--- config.mk ---
export PLATFORM = ihp-sg13g2
export DESIGN_NAME = soundweb_decoder
export DESIGN_NICKNAME = d
export VERILOG_FILES = /design/src/rtl/soundweb_pkg.sv /design/src/rtl/soundweb_unescape.sv /design/src/rtl/soundweb_decoder.sv
export SDC_FILE = /design/constraint.sdc
export NUM_CORES = 1
export LEC_CHECK = 0
export BUFFER_PORTS_ARGS = -buffer_cell sg13g2_buf_2
export CAP_MARGIN = 25
export CELL_PAD_IN_SITES_DETAIL_PLACEMENT = 0
export CELL_PAD_IN_SITES_GLOBAL_PLACEMENT = 1
export CORE_MARGIN = 20
export CORE_UTILIZATION = 30
export DETAILED_ROUTE_END_ITERATION = 8
export PLACE_DENSITY = 0.65
export SLEW_MARGIN = 20
export SYNTH_ARGS = -nofsm -noshare
export SYNTH_HDL_FRONTEND = slang
export SYNTH_SLANG_ARGS = --single-unit
--- constraint.sdc ---
create_clock -name fpga_clk_50 -period 2.53 [get_ports fpga_clk_50]
set_clock_uncertainty 0.05 [all_clocks]
set_input_delay 0.3795 -clock fpga_clk_50 [delete_from_list [all_inputs] [get_ports fpga_clk_50]]
set_output_delay 0.3795 -clock fpga_clk_50 [all_outputs]
set_load 0.01 [all_outputs]
--- src/rtl/soundweb_pkg.sv ---
// rtl/soundweb_pkg.sv - Soundweb framing constants and types shared by the encoder and decoder
package soundweb_pkg;

  localparam logic [7:0] STX        = 8'h02;
  localparam logic [7:0] ETX        = 8'h03;
  localparam logic [7:0] ACK        = 8'h06;
  localparam logic [7:0] NAK        = 8'h15;
  localparam logic [7:0] ESC        = 8'h1B;
  localparam logic [7:0] ESC_OFFSET = 8'h80;

  localparam int PAYLOAD_LEN = 13;
  localparam int FRAME_LEN   = 14;

  typedef enum logic [1:0] {
    S_IDLE,
    S_BODY,
    S_ESC
  } state_t;

  // Only the five reserved byte values may appear in escaped form on the wire
  function automatic logic is_escaped_code(input logic [7:0] b);
    return (b == (STX + ESC_OFFSET)) || (b == (ETX + ESC_OFFSET)) ||
           (b == (ACK + ESC_OFFSET)) || (b == (NAK + ESC_OFFSET)) ||
           (b == (ESC + ESC_OFFSET));
  endfunction

endpackage

--- src/rtl/soundweb_unescape.sv ---
// rtl/soundweb_unescape.sv - Byte-stuffing removal: escape detection, validation and unescaped byte strobe
module soundweb_unescape
  import soundweb_pkg::*;
(
  input  logic       in_valid,
  input  logic [7:0] in_byte,
  input  logic       in_body,
  input  logic       in_esc,
  output logic       esc_start,
  output logic       byte_valid,
  output logic [7:0] byte_out,
  output logic       esc_error
);

  always_comb begin
    esc_start  = 1'b0;
    byte_valid = 1'b0;
    byte_out   = in_byte;
    esc_error  = 1'b0;
    if (in_valid && in_esc) begin
      if (is_escaped_code(in_byte)) begin
        byte_valid = 1'b1;
        byte_out   = in_byte - ESC_OFFSET;
      end else begin
        esc_error = 1'b1;
      end
    end else if (in_valid && in_body) begin
      // Framing bytes are consumed by the top; everything else is payload
      if (in_byte == ESC) begin
        esc_start = 1'b1;
      end else if (in_byte != STX && in_byte != ETX) begin
        byte_valid = 1'b1;
      end
    end
  end

endmodule

--- src/rtl/soundweb_decoder.sv ---
// rtl/soundweb_decoder.sv - Receive-side Soundweb framer: STX/ETX detection, unstuffing, XOR check, field output
module soundweb_decoder
  import soundweb_pkg::*;
#(
  parameter int TIMEOUT       = 50000,
  parameter int TIMEOUT_WIDTH = 16
) (
  input  logic        fpga_clk_50,
  input  logic        hps_fpga_reset_n,
  input  logic        in_valid,
  input  logic [7:0]  in_byte,
  output logic        rx_valid,
  output logic [7:0]  command,
  output logic [47:0] address,
  output logic [15:0] sv,
  output logic [31:0] data,
  output logic        ack_rx,
  output logic        nak_rx,
  output logic        err_checksum,
  output logic        err_length,
  output logic        err_escape,
  output logic        err_timeout
);

  state_t                   state, state_next;
  logic [TIMEOUT_WIDTH-1:0] gap_cnt;
  logic [3:0]               count;
  logic [7:0]               xor_acc, chk_byte;
  logic [PAYLOAD_LEN*8-1:0] shadow;

  logic       esc_start, byte_valid, esc_error;
  logic [7:0] byte_out;
  logic       in_frame, timeout_hit, stx_seen, etx_seen, overflow, store, frame_full;
  logic       rx_valid_d, ack_d, nak_d, err_chk_d, err_len_d, err_esc_d, err_to_d;

  soundweb_unescape u_unescape (
    .in_valid  (in_valid),
    .in_byte   (in_byte),
    .in_body   (state == S_BODY),
    .in_esc    (state == S_ESC),
    .esc_start (esc_start),
    .byte_valid(byte_valid),
    .byte_out  (byte_out),
    .esc_error (esc_error)
  );

  assign in_frame    = (state != S_IDLE);
  assign timeout_hit = in_frame && !in_valid && (gap_cnt == TIMEOUT_WIDTH'(TIMEOUT - 1));
  assign stx_seen    = in_valid && (in_byte == STX) && (state != S_ESC);
  assign etx_seen    = in_valid && (in_byte == ETX) && (state == S_BODY);
  assign frame_full  = (count == 4'(FRAME_LEN));
  assign overflow    = byte_valid && frame_full;
  assign store       = byte_valid && !frame_full;

  always_ff @(posedge fpga_clk_50 or negedge hps_fpga_reset_n) begin
    if (!hps_fpga_reset_n) state <= S_IDLE;
    else                   state <= state_next;
  end

  always_comb begin
    state_next = state;
    case (state)
      S_IDLE: if (stx_seen) state_next = S_BODY;
      S_BODY: begin
        if (timeout_hit || etx_seen || overflow) state_next = S_IDLE;
        else if (esc_start)                      state_next = S_ESC;
      end
      S_ESC: begin
        if (timeout_hit || esc_error || overflow) state_next = S_IDLE;
        else if (byte_valid)                      state_next = S_BODY;
      end
      default: state_next = S_IDLE;
    endcase
  end

  always_comb begin
    ack_d      = (state == S_IDLE) && in_valid && (in_byte == ACK);
    nak_d      = (state == S_IDLE) && in_valid && (in_byte == NAK);
    err_esc_d  = esc_error;
    err_to_d   = timeout_hit;
    err_len_d  = overflow || ((state == S_BODY) && stx_seen) || (etx_seen && !frame_full);
    err_chk_d  = etx_seen && frame_full && (xor_acc != chk_byte);
    rx_valid_d = etx_seen && frame_full && (xor_acc == chk_byte);
  end

  // Payload shifts in MSB first so the field slices fall out of fixed bit positions
  always_ff @(posedge fpga_clk_50 or negedge hps_fpga_reset_n) begin
    if (!hps_fpga_reset_n) begin
      gap_cnt  <= '0;
      count    <= '0;
      xor_acc  <= '0;
      chk_byte <= '0;
      shadow   <= '0;
    end else begin
      if (in_valid || timeout_hit) gap_cnt <= '0;
      else if (in_frame)           gap_cnt <= gap_cnt + 1'b1;

      if (stx_seen) begin
        count   <= '0;
        xor_acc <= '0;
      end else if (store) begin
        count <= count + 4'd1;
        if (count == 4'(PAYLOAD_LEN)) begin
          chk_byte <= byte_out;
        end else begin
          shadow  <= {shadow[PAYLOAD_LEN*8-9:0], byte_out};
          xor_acc <= xor_acc ^ byte_out;
        end
      end
    end
  end

  always_ff @(posedge fpga_clk_50 or negedge hps_fpga_reset_n) begin
    if (!hps_fpga_reset_n) begin
      rx_valid     <= 1'b0;
      ack_rx       <= 1'b0;
      nak_rx       <= 1'b0;
      err_checksum <= 1'b0;
      err_length   <= 1'b0;
      err_escape   <= 1'b0;
      err_timeout  <= 1'b0;
      command      <= '0;
      address      <= '0;
      sv           <= '0;
      data         <= '0;
    end else begin
      rx_valid     <= rx_valid_d;
      ack_rx       <= ack_d;
      nak_rx       <= nak_d;
      err_checksum <= err_chk_d;
      err_length   <= err_len_d;
      err_escape   <= err_esc_d;
      err_timeout  <= err_to_d;
      if (rx_valid_d) begin
        command <= shadow[103:96];
        address <= shadow[95:48];
        sv      <= shadow[47:32];
        data    <= shadow[31:0];
      end
    end
  end

endmodule
==> results.py, run 1 <==
metrics = {
    "timing": {
        "tns_ns": 0,
        "finalCritPeriodShare": 0.688,
        "worst_slew_pin_slew_ns": 0.336,
        "slew_headroom": 0.866,
        "drv_fanout": 0,
        "final-setup-viol-count": 0,
        "hold_ws_ns": 0.204,
        "max_freq_ghz": 0.575,
        "period_minus_slack_ns": 1.74,
        "rsz0062_at_grt": "no",
        "fin_ws_ns": 0.790,
        "finalMaxSlewViolations": 0,
        "hold_violations": 0,
    },
    "power": {
        "comb_power_share": 0.036,
        "peakVddDrop_mv": 5.56,
        "p_leak_nw": 2640,
        "swShare": 0.152,
        "p_seq_frac": 0.615,
        "power_frac_clock": 0.349,
        "switchingPower_mw": 1.43,
        "p_int_mw": 7.95,
        "p_per_area_nw_per_um2": 432,
    },
    "setup_path": {
        "crit_path_max_fanout": 8,
        "worstSetupStartpointType": "input pin",
        "worstPathRequired_ns": 2.64,
        "worst_setup_path_end_kind": "flop",
        "setup.worst_path.start": "in_byte[3]",
        "crit_type": "in2reg",
        "critPathArrivalTime_ns": 1.85,
        "r2r_setup_slack_ns": 0.80,
        "rr_worst_depth": 9,
        "r2r-start": "state[0]",
        "r2r_end": "data[22]",
        "crit_end": "shadow[55]",
    },
    "floorplan": {
        "start_util": 0.307,
        "die_area_um2": 84600,
        "dieWidth_um": 291,
        "core_um2": 61600,
        "fp-row-count": 65,
        "n_tap_cell": 0,
        "ios": 122,
        "die_y_um": 291,
    },
    "global_route": {
        "grt_pass1_wl_mm": 47.9,
        "antenna_found_initial": 0,
        "grt_max_degree": 9,
        "grt_pass1_vias": 6467,
        "grt_overflow": 0,
        "grt_use_total": 0.0493,
    },
    "finish": {
        "nets": 931,
        "fillers": 3746,
        "final_common_cell": "dfrbpq_1",
        "layout-drive-gt1-share": 0.209,
        "ff_latch_area_um2": 12400,
        "antenna_cells": 0,
        "area_growth_pct": 15.0,
        "multi_input_area_um2": 5740,
        "most-common-layout-cells": "dfrbpq_1, mux2_1, buf_2, buf_1, nand2_1",
        "final_area_um2": 21700,
    },
    "clock_network": {
        "htree_levels": 3,
        "clk_pin_slew_ns": 0.03,
        "clockBufferDepth": 3,
        "root_buffer": "buf_8",
        "cts.sinks": 253,
        "clk_latency_ns": 0.30,
        "cts_resized": 0,
        "cts_hold_buf": 0,
        "cts_tree": "done",
        "postCtsSetupBuffers": 0,
        "numCtsBuffers": 41,
    },
    "yosys": {
        "yosysSeqAreaShare": 0.656,
        "syn_avg_cell_area_um2": 26.7,
        "syn_inst": 708,
        "synth_flop_cell": "dfrbpq_1",
        "synth_cell_types": 35,
        "ys_seq_elements": 253,
        "syn_nets": 719,
        "yosys_warnings": 1,
        "netlist_area_um2": 18900,
    },
    "drt": {
        "via_per_inst": 6.14,
        "via_count": 5644,
        "drcViolationCount": 0,
        "metal4_length_um": 80,
        "drtAntennaViolNets": 0,
        "drt_first_pass_iters": 4,
        "wl_metal2_mm": 15.8,
        "wl_mm": 31.6,
        "first_iter_violations": 197,
        "wl_metal3_mm": 15.7,
        "wire_per_inst_um": 34.4,
    },
    "run_status": {
        "status": "finished, final reports clean",
    },
    "flow_run": {
        "max_cap_violations": 0,
    },
    "hold_path": {
        "hp-class": "in2reg",
    },
    "place": {
        "place_ws_ns": 0.481,
        "io_buffer_count": 121,
        "placed_cell_area_um2": 20000,
        "place_congestion": 0.507,
        "hpwl_mm": 23.9,
    },
}
[metal layers]
layer / global-route usage / share of wire / up-vias
Metal5: 0 / 0 / -
Metal1: - / - / 3106
Metal4: 0 / 0.0025 / 0
Metal2: 0.110 / 0.50 / 2527
Metal3: 0.0888 / 0.50 / 11
[flip-flops by register name (all words and copies together), names as in the netlist]
signal,count
address,48
count,4
err_timeout,1
ack_rx,1
sv,16
err_length,1
err_escape,1
chk_byte,8
nak_rx,1
command,8
err_checksum,1
shadow,104
xor_acc,8
gap_cnt,16
data,32
rx_valid,1
state,2
[synth_stat cells (5+ instances only)]
cell | number | share of area
a21oi_1 | 5 | 0.0024
buf_2 | 9 | 0.0043
buf_4 | 10 | 0.0077
buf_8 | 17 | 0.021
dfrbpq_1 | 253 | 0.66
inv_1 | 10 | 0.0029
mux2_1 | 209 | 0.20
nand2_1 | 33 | 0.013
nand2b_1 | 10 | 0.0048
nand3_1 | 14 | 0.0067
nand4_1 | 8 | 0.0046
nor2_1 | 29 | 0.011
nor2b_1 | 10 | 0.0048
nor3_1 | 9 | 0.0043
o21ai_1 | 18 | 0.0086
xnor2_1 | 14 | 0.011
xor2_1 | 13 | 0.010
[critical path: stages]
cell and delay, ns:
buf_2 0.08, buf_1 0.14, nor2_1 0.14, nand2b_1 0.11, a21oi_2 0.11, a22oi_1 0.15, buf_8 0.13, buf_1 0.12
buf_1 0.25, mux2_1 0.22
[logic make-up (layout without fill, tap and decap cells)]
logic type / after synthesis / count (layout) / share of synthesized area
flops: 253 / 253 / 0.656
mux: 209 / 209 / 0.201
simple gates: 139 / 139 / 0.0662
buf+inv: 49 / 260 / 0.0393
compound gates: 31 / 31 / 0.0164
xor+xnor: 27 / 27 / 0.0208
[layout make-up]
class,instances,area share
Clock buffer,42,0.0777
Inverter,10,0.00251
Multi-Input combinational cell,406,0.265
Sequential cell,253,0.571
Timing Repair Buffer,208,0.0842
[metrics by stage]
stage | cells | utilization | power (mW)
3_5_place_dp | 877 | 0.325 | 6.15
3_3_place_gp | 877 | 0.325 | 6.15
5_1_grt | 919 | 0.353 | 9.63
4_1_cts | 919 | 0.353 | 9.43
2_1_floorplan | 708 | - | 6.02
6_report | 919 | 0.353 | 9.37
[power groups by stage]
stage          clock (mW)  sequential [mW]  combinational (mW)
5_1_grt              3.47             5.78               0.381
3_3_place_gp            0             5.81               0.338
2_1_floorplan           0             5.76               0.260
4_1_cts              3.33             5.77               0.342
3_5_place_dp            0             5.81               0.340
6_report             3.27             5.76               0.337
[worst min path at each step]
stage               startpoint        end  slack [ns]  cells past startpoint
finish              in_byte[3]     nak_rx        0.20                      2
global route        in_byte[3]     nak_rx        0.18                      2
CTS                 in_byte[3]     nak_rx        0.19                      2
detailed placement   shadow[4]  shadow[4]        0.25                      2
global placement     shadow[5]  shadow[5]        0.24                      2
floorplan            shadow[0]  shadow[0]        0.22                      2
Note: power is estimated with default switching activity, not from simulation.
==> run 2: changes to the inputs <==
--- a/config.mk
+++ b/config.mk
@@ -5,6 +5,7 @@
 export SDC_FILE = /design/constraint.sdc
 export NUM_CORES = 1
 export LEC_CHECK = 0
+export ABC_AREA = 1
 export BUFFER_PORTS_ARGS = -buffer_cell sg13g2_buf_2
 export CAP_MARGIN = 25
 export CELL_PAD_IN_SITES_DETAIL_PLACEMENT = 0
@@ -12,7 +13,7 @@
 export CORE_MARGIN = 20
 export CORE_UTILIZATION = 30
 export DETAILED_ROUTE_END_ITERATION = 8
-export PLACE_DENSITY = 0.65
+export PLACE_DENSITY = 0.67
 export SLEW_MARGIN = 20
 export SYNTH_ARGS = -nofsm -noshare
 export SYNTH_HDL_FRONTEND = slang
==> constraint.sdc (replaced) <==
create_clock -name fpga_clk_50 -period 1.8 [get_ports fpga_clk_50]
set_clock_uncertainty 0.05 [all_clocks]
set_input_delay 0.27 -clock fpga_clk_50 [delete_from_list [all_inputs] [get_ports fpga_clk_50]]
set_output_delay 0.27 -clock fpga_clk_50 [all_outputs]
set_load 0.01 [all_outputs]
==> run 2 against run 1 <==
Die area up 3.0%. Total power grew 76%. Critical path type is now reg2reg. Synthesized cell count up 49%. Sequential share of layout area down 3.0 points. Largest power group unchanged.
==> results.py, run 2 <==
metrics = {
    "drt": {
        "drtAntennaViolNets": 0,
        "via_per_inst": 5.69,
        "via_count": 7489,
        "first_iter_violations": 198,
        "wire_per_inst_um": 27.3,
        "drcViolationCount": 0,
        "drt_first_pass_iters": 6,
        "wl_mm": 35.9,
    },
    "power": {
        "peakVddDrop_mv": 10.0,
        "p_leak_nw": 2660,
        "p_per_area_nw_per_um2": 718,
    },
    "yosys": {
        "synth_common_cells": "dfrbpq_1, o21ai_1, nand2_1",
        "yosysMostFrequentCell": "dfrbpq_1",
        "synthTopCellsByArea": "dfrbpq_1, o21ai_1, nand2_1, inv_1, nand2_2",
        "yosysTopAreaCell": "dfrbpq_1",
        "synth_comb_area_leader": "simple AND/OR/NAND/NOR gates",
        "synth_flop_cell": "dfrbpq_1",
        "synthMuxAreaShare": 0.00836,
        "syn_avg_cell_area_um2": 18.6,
        "yosysSeqAreaShare": 0.634,
        "syn_nets": 1064,
        "yosys_warnings": 1,
        "netlist_area_um2": 19500,
        "synth_cell_types": 32,
        "synth_xor_area_frac": 0.0126,
        "yosysTopAreaCellShare": 0.634,
        "synth-compound-area-share": 0.107,
        "synth-simple-area-share": 0.153,
        "syn_inst": 1053,
        "ys_seq_elements": 253,
    },
    "clock_network": {
        "htree_levels": 3,
        "root_buffer": "buf_8",
        "clk_pin_slew_ns": 0.03,
        "cts_hold_buf": 0,
        "postCtsSetupBuffers": 0,
        "numCtsBuffers": 41,
        "cts.sinks": 253,
        "cts_tree": "done",
        "clockBufferDepth": 3,
        "cts_resized": 0,
        "clk_latency_ns": 0.29,
    },
    "floorplan": {
        "n_tap_cell": 0,
        "fp-row-count": 66,
        "die_y_um": 295,
        "start_util": 0.307,
        "die_area_um2": 87200,
        "core_um2": 63600,
        "ios": 122,
        "dieWidth_um": 295,
    },
    "global_route": {
        "grt_overflow": 0,
        "grt_pass1_wl_mm": 56.4,
        "grt_pass1_vias": 8193,
        "grt_use_total": 0.0543,
        "grt_max_degree": 9,
        "antenna_found_initial": 0,
    },
    "place": {
        "place_ws_ns": -0.0517,
        "place_congestion": 0.521,
        "io_buffer_count": 121,
        "hpwl_mm": 27.6,
    },
    "finish": {
        "largest_reg_flops": 104,
        "nets": 1329,
        "layout_top_registers": "shadow (104), address (48), data (32)",
        "final_core_util": 0.360,
        "final_common_cell": "dfrbpq_1",
        "most-common-layout-cells": "dfrbpq_1, o21ai_1, nand2_1, buf_2, inv_1",
        "largest_register": "shadow",
        "layout-drive-gt1-share": 0.216,
        "area_growth_pct": 17.2,
        "antenna_cells": 0,
    },
    "hold_path": {
        "hp-class": "in2reg",
        "min_to": "gap_cnt[3]",
        "hold_depth": 2,
        "min_from": "in_valid",
    },
    "setup_path": {
        "crit_chain": "inv_2 -> nor2_1 -> inv_1 -> nor2_1 -> nand3_1 -> nand2_2 -> nand2_2 -> nor2b_2 -> buf_8 -> buf_8 -> buf_4 -> buf_1 -> buf_1 -> o21ai_1",
        "worstSetupStartpointType": "flop",
        "critPathArrivalTime_ns": 1.72,
        "r2r_end": "shadow[71]",
        "crit_path_max_fanout": 8,
        "crit_type": "reg2reg",
        "critPathTopFamily": "buffers and inverters",
        "critPathMaxStageDelay_ns": 0.18,
        "worst_setup_path_end_kind": "flop",
        "r2r-start": "state[1]",
        "r2r_setup_slack_ns": 0.20,
        "worstPathRequired_ns": 1.92,
        "rr_worst_depth": 14,
        "cp_slowest_cell": "dfrbpq_1",
        "path_buf_inv": 7,
    },
    "timing": {
        "fin_ws_ns": 0.196,
        "hold_violations": 0,
        "final-setup-viol-count": 0,
        "max_freq_ghz": 0.624,
        "finalCritPeriodShare": 0.891,
        "finalMaxSlewViolations": 0,
        "period_minus_slack_ns": 1.60,
        "drv_fanout": 0,
        "worst_slew_pin_slew_ns": 0.255,
        "rsz0062_at_grt": "no",
        "hold_ws_ns": 0.107,
        "slew_headroom": 0.898,
    },
    "run_status": {
        "status": "finished, final reports clean",
    },
    "flow_run": {
        "max_cap_violations": 0,
    },
}
==> run 2: cell families (layout without fill, tap and decap cells) <==
| family | Yosys count | after routing |
|---|---|---|
| AO/OA/AOI/OAI | 228 | 228 |
| XOR/XNOR | 17 | 17 |
| buffers and inverters | 190 | 454 |
| flip-flops | 253 | 253 |
| multiplexers | 9 | 9 |
| AND/OR/NAND/NOR | 356 | 356 |
==> run 2: final cells by class <==
type,instances,area [µm²]
fill,4082,40700
sequential,253,12400
multi-input combinational,610,5490
timing repair buffer,273,2570
clock buffer,42,1690
inverter,139,764
==> run 2: through the flow <==
stage	std cells	TNS [ns]	total power, mW	instance area (µm²)
6_report	1317	0	16.5	22900
3_5_place_dp	1275	-0.119	11.9	21200
2_1_floorplan	1053	0	11.4	19500
3_3_place_gp	1270	0	11.9	21200
5_1_grt	1317	0	17.1	22900
4_1_cts	1317	0	16.6	22900
==> run 2: per-layer routing <==
layer	vias to the layer above	global-route usage	wire, µm
Metal5	-	0	0
Metal4	0	0	134
Metal3	40	0.0935	16900
Metal1	4123	-	-
Metal2	3326	0.127	18900
==> run 2: worst max-delay path by stage <==
stage | to | slack (ns) | startpoint | depth (start not counted)
floorplan | shadow[15] | 0.30 | in_byte[1] | 16
global placement | address[32] | 0.02 | in_byte[5] | 11
detailed placement | shadow[71] | -0.05 | in_byte[0] | 17
CTS | shadow[78] | 0.16 | state[1] | 14
global route | shadow[76] | 0.04 | state[1] | 14
finish | shadow[71] | 0.20 | state[1] | 14
==> run 2: where the power goes <==
part	switching (mW)	internal, mW	total (mW)
Clock	1.63	2.99	4.61
Sequential	0.474	9.22	9.70
Combinational	1.25	0.899	2.15
==> run 3: changes to the inputs <==
--- a/config.mk
+++ b/config.mk
@@ -12,6 +12,7 @@
 export CELL_PAD_IN_SITES_GLOBAL_PLACEMENT = 1
 export CORE_MARGIN = 20
 export CORE_UTILIZATION = 30
+export CTS_BUF_LIST = sg13g2_buf_2
 export DETAILED_ROUTE_END_ITERATION = 8
 export PLACE_DENSITY = 0.67
 export SLEW_MARGIN = 20
==> run 3 against run 2 <==
Design area fell by 2.7%. Critical endpoint unchanged. First-iteration DRC count is 31% higher. Critical path type is now in2reg. Cell count increased by 6.0%. Worst hold slack better by 0.056 ns. Total power is 14% lower. Combinational power is essentially flat. Fmax shrank 6.3%. Routed wire length grew 1.7%. Sequential share of layout area is 1.5 points higher. Critical path depth rose by 4. Die area unchanged. The flow now finishes with violations (max-fanout violations). Clock power is 48% lower.
==> results.py, run 3 (same netlist as run 2, synthesis figures left out) <==
metrics = {
    "timing": {
        "hold_violations": 0,
        "period_minus_slack_ns": 1.71,
        "final-setup-viol-count": 0,
        "max_freq_ghz": 0.584,
        "rsz0062_at_grt": "no",
        "drv_fanout": 1,
        "fin_ws_ns": 0.0876,
        "worst_slew_pin_slew_ns": 0.258,
        "finalMaxSlewViolations": 0,
        "hold_ws_ns": 0.163,
        "finalCritPeriodShare": 0.951,
        "slew_headroom": 0.897,
        "tns_ns": 0,
    },
    "place": {
        "io_buffer_count": 121,
        "hpwl_mm": 27.6,
        "place_ws_ns": -0.0517,
        "place_congestion": 0.521,
        "dp_cells": 1275,
    },
    "clock_network": {
        "clk_latency_ns": 0.52,
        "htree_levels": 4,
        "numCtsBuffers": 80,
        "cts_hold_buf": 10,
        "cts_resized": 0,
        "root_buffer": "buf_2",
        "postCtsSetupBuffers": 0,
        "cts_tree": "done",
        "clockBufferDepth": 3,
        "cts.sinks": 253,
        "clk_pin_slew_ns": 0.06,
    },
    "power": {
        "p_leak_nw": 2660,
        "comb_power_share": 0.152,
        "peakVddDrop_mv": 8.87,
        "p_per_area_nw_per_um2": 636,
        "power_frac_clock": 0.168,
        "switchingPower_mw": 3.17,
        "p_seq_frac": 0.680,
        "swShare": 0.223,
        "p_int_mw": 11.0,
    },
    "finish": {
        "layout_top_registers": "shadow (104), address (48), data (32)",
        "ff_latch_area_um2": 12400,
        "multi_input_area_um2": 5490,
        "largest_reg_flops": 104,
        "fillers": 4166,
        "layout-drive-gt1-share": 0.234,
        "final_common_cell": "dfrbpq_1",
        "nets": 1378,
        "antenna_cells": 0,
        "final_core_util": 0.351,
        "final_cells": 1396,
        "area_growth_pct": 14.1,
        "largest_register": "shadow",
        "most-common-layout-cells": "dfrbpq_1, buf_2, o21ai_1, nand2_1, inv_1",
    },
    "floorplan": {
        "start_util": 0.307,
        "die_area_um2": 87200,
        "n_tap_cell": 0,
        "fp-row-count": 66,
        "die_y_um": 295,
        "core_um2": 63600,
        "dieWidth_um": 295,
        "ios": 122,
    },
    "global_route": {
        "grt_use_metal3": 0.0961,
        "grt_overflow": 0,
        "antenna_found_initial": 1,
        "grt_use_metal4": 0,
        "grt_pass1_vias": 8473,
        "metal2_usage": 0.130,
        "grt_use_total": 0.0557,
        "grt_max_degree": 17,
        "grt-busiest-layer": "Metal2",
        "grt_pass1_wl_mm": 57.5,
    },
    "setup_path": {
        "r2r_setup_slack_ns": 0.19,
        "worstPathRequired_ns": 2.13,
        "crit_type": "in2reg",
        "critPathMaxStageDelay_ns": 0.35,
        "crit_chain": "dlygate4sd3_1 -> buf_2 -> inv_1 -> nor2_1 -> nand2_1 -> nand2_1 -> nand2_1 -> nand2_2 -> nand3_1 -> nand2_2 -> nand2_2 -> nor2b_2 -> buf_8 -> buf_8 -> buf_4 -> buf_1 -> buf_1 -> o21ai_1",
        "cp_slowest_cell": "dlygate4sd3_1",
        "crit_path_max_fanout": 8,
        "critPathArrivalTime_ns": 2.04,
        "critPathTopFamily": "buffers and inverters",
        "worst_setup_path_end_kind": "flop",
        "path_buf_inv": 8,
        "worstSetupStartpointType": "input pin",
    },
    "flow_run": {
        "max_cap_violations": 0,
    },
    "drt": {
        "drcViolationCount": 0,
        "via_per_inst": 5.52,
        "drt_first_pass_iters": 4,
        "wire_per_inst_um": 26.2,
        "drtAntennaViolNets": 0,
        "via_count": 7701,
        "wl_mm": 36.5,
        "first_iter_violations": 260,
    },
    "run_status": {
        "violations": "max-fanout violations",
        "status": "finished with violations",
    },
    "hold_path": {
        "hp-class": "in2async",
    },
}
run 3: layout make-up:
cell class	count	share of cell area
flip-flops and latches	253	0.556
multi-input cells	610	0.246
repair buffers	283	0.123
inverters	139	0.0343
clock buffers	81	0.0330
clock inverters	30	0.00773
run 3: layer usage:
layer / vias up / wire [µm]
Metal2: 3446 / 19000
Metal3: 28 / 17400
Metal5: - / 14
Metal1: 4225 / -
Metal4: 2 / 126
run 3: power by group through the flow:
stage          clock (mW)  combinational, mW  sequential, mW
2_1_floorplan           0               1.75            9.62
3_3_place_gp            0               2.13            9.77
3_5_place_dp            0               2.17            9.77
4_1_cts              2.40               2.20            9.65
5_1_grt              2.68               2.46            9.72
6_report             2.38               2.16            9.64
run 3: stage by stage:
stage               instance area [µm²]  total power, mW
CTS                               22300             14.3
detailed placement                21200             11.9
finish                            22300             14.2
global route                      22300             14.9
global placement                  21200             11.9
floorplan                         19500             11.4
run 3: worst paths after layout:
path                                   from          to  cells past startpoint
min                        hps_fpga_reset_n  shadow[23]                      2
max in group asynchronous  hps_fpga_reset_n     data[6]                      3
max                              in_byte[0]  shadow[71]                     18
min reg2reg                       shadow[5]  shadow[13]                      2
min in group fpga_clk_50          shadow[5]  shadow[13]                      2
max reg2reg                        state[1]  shadow[71]                     14
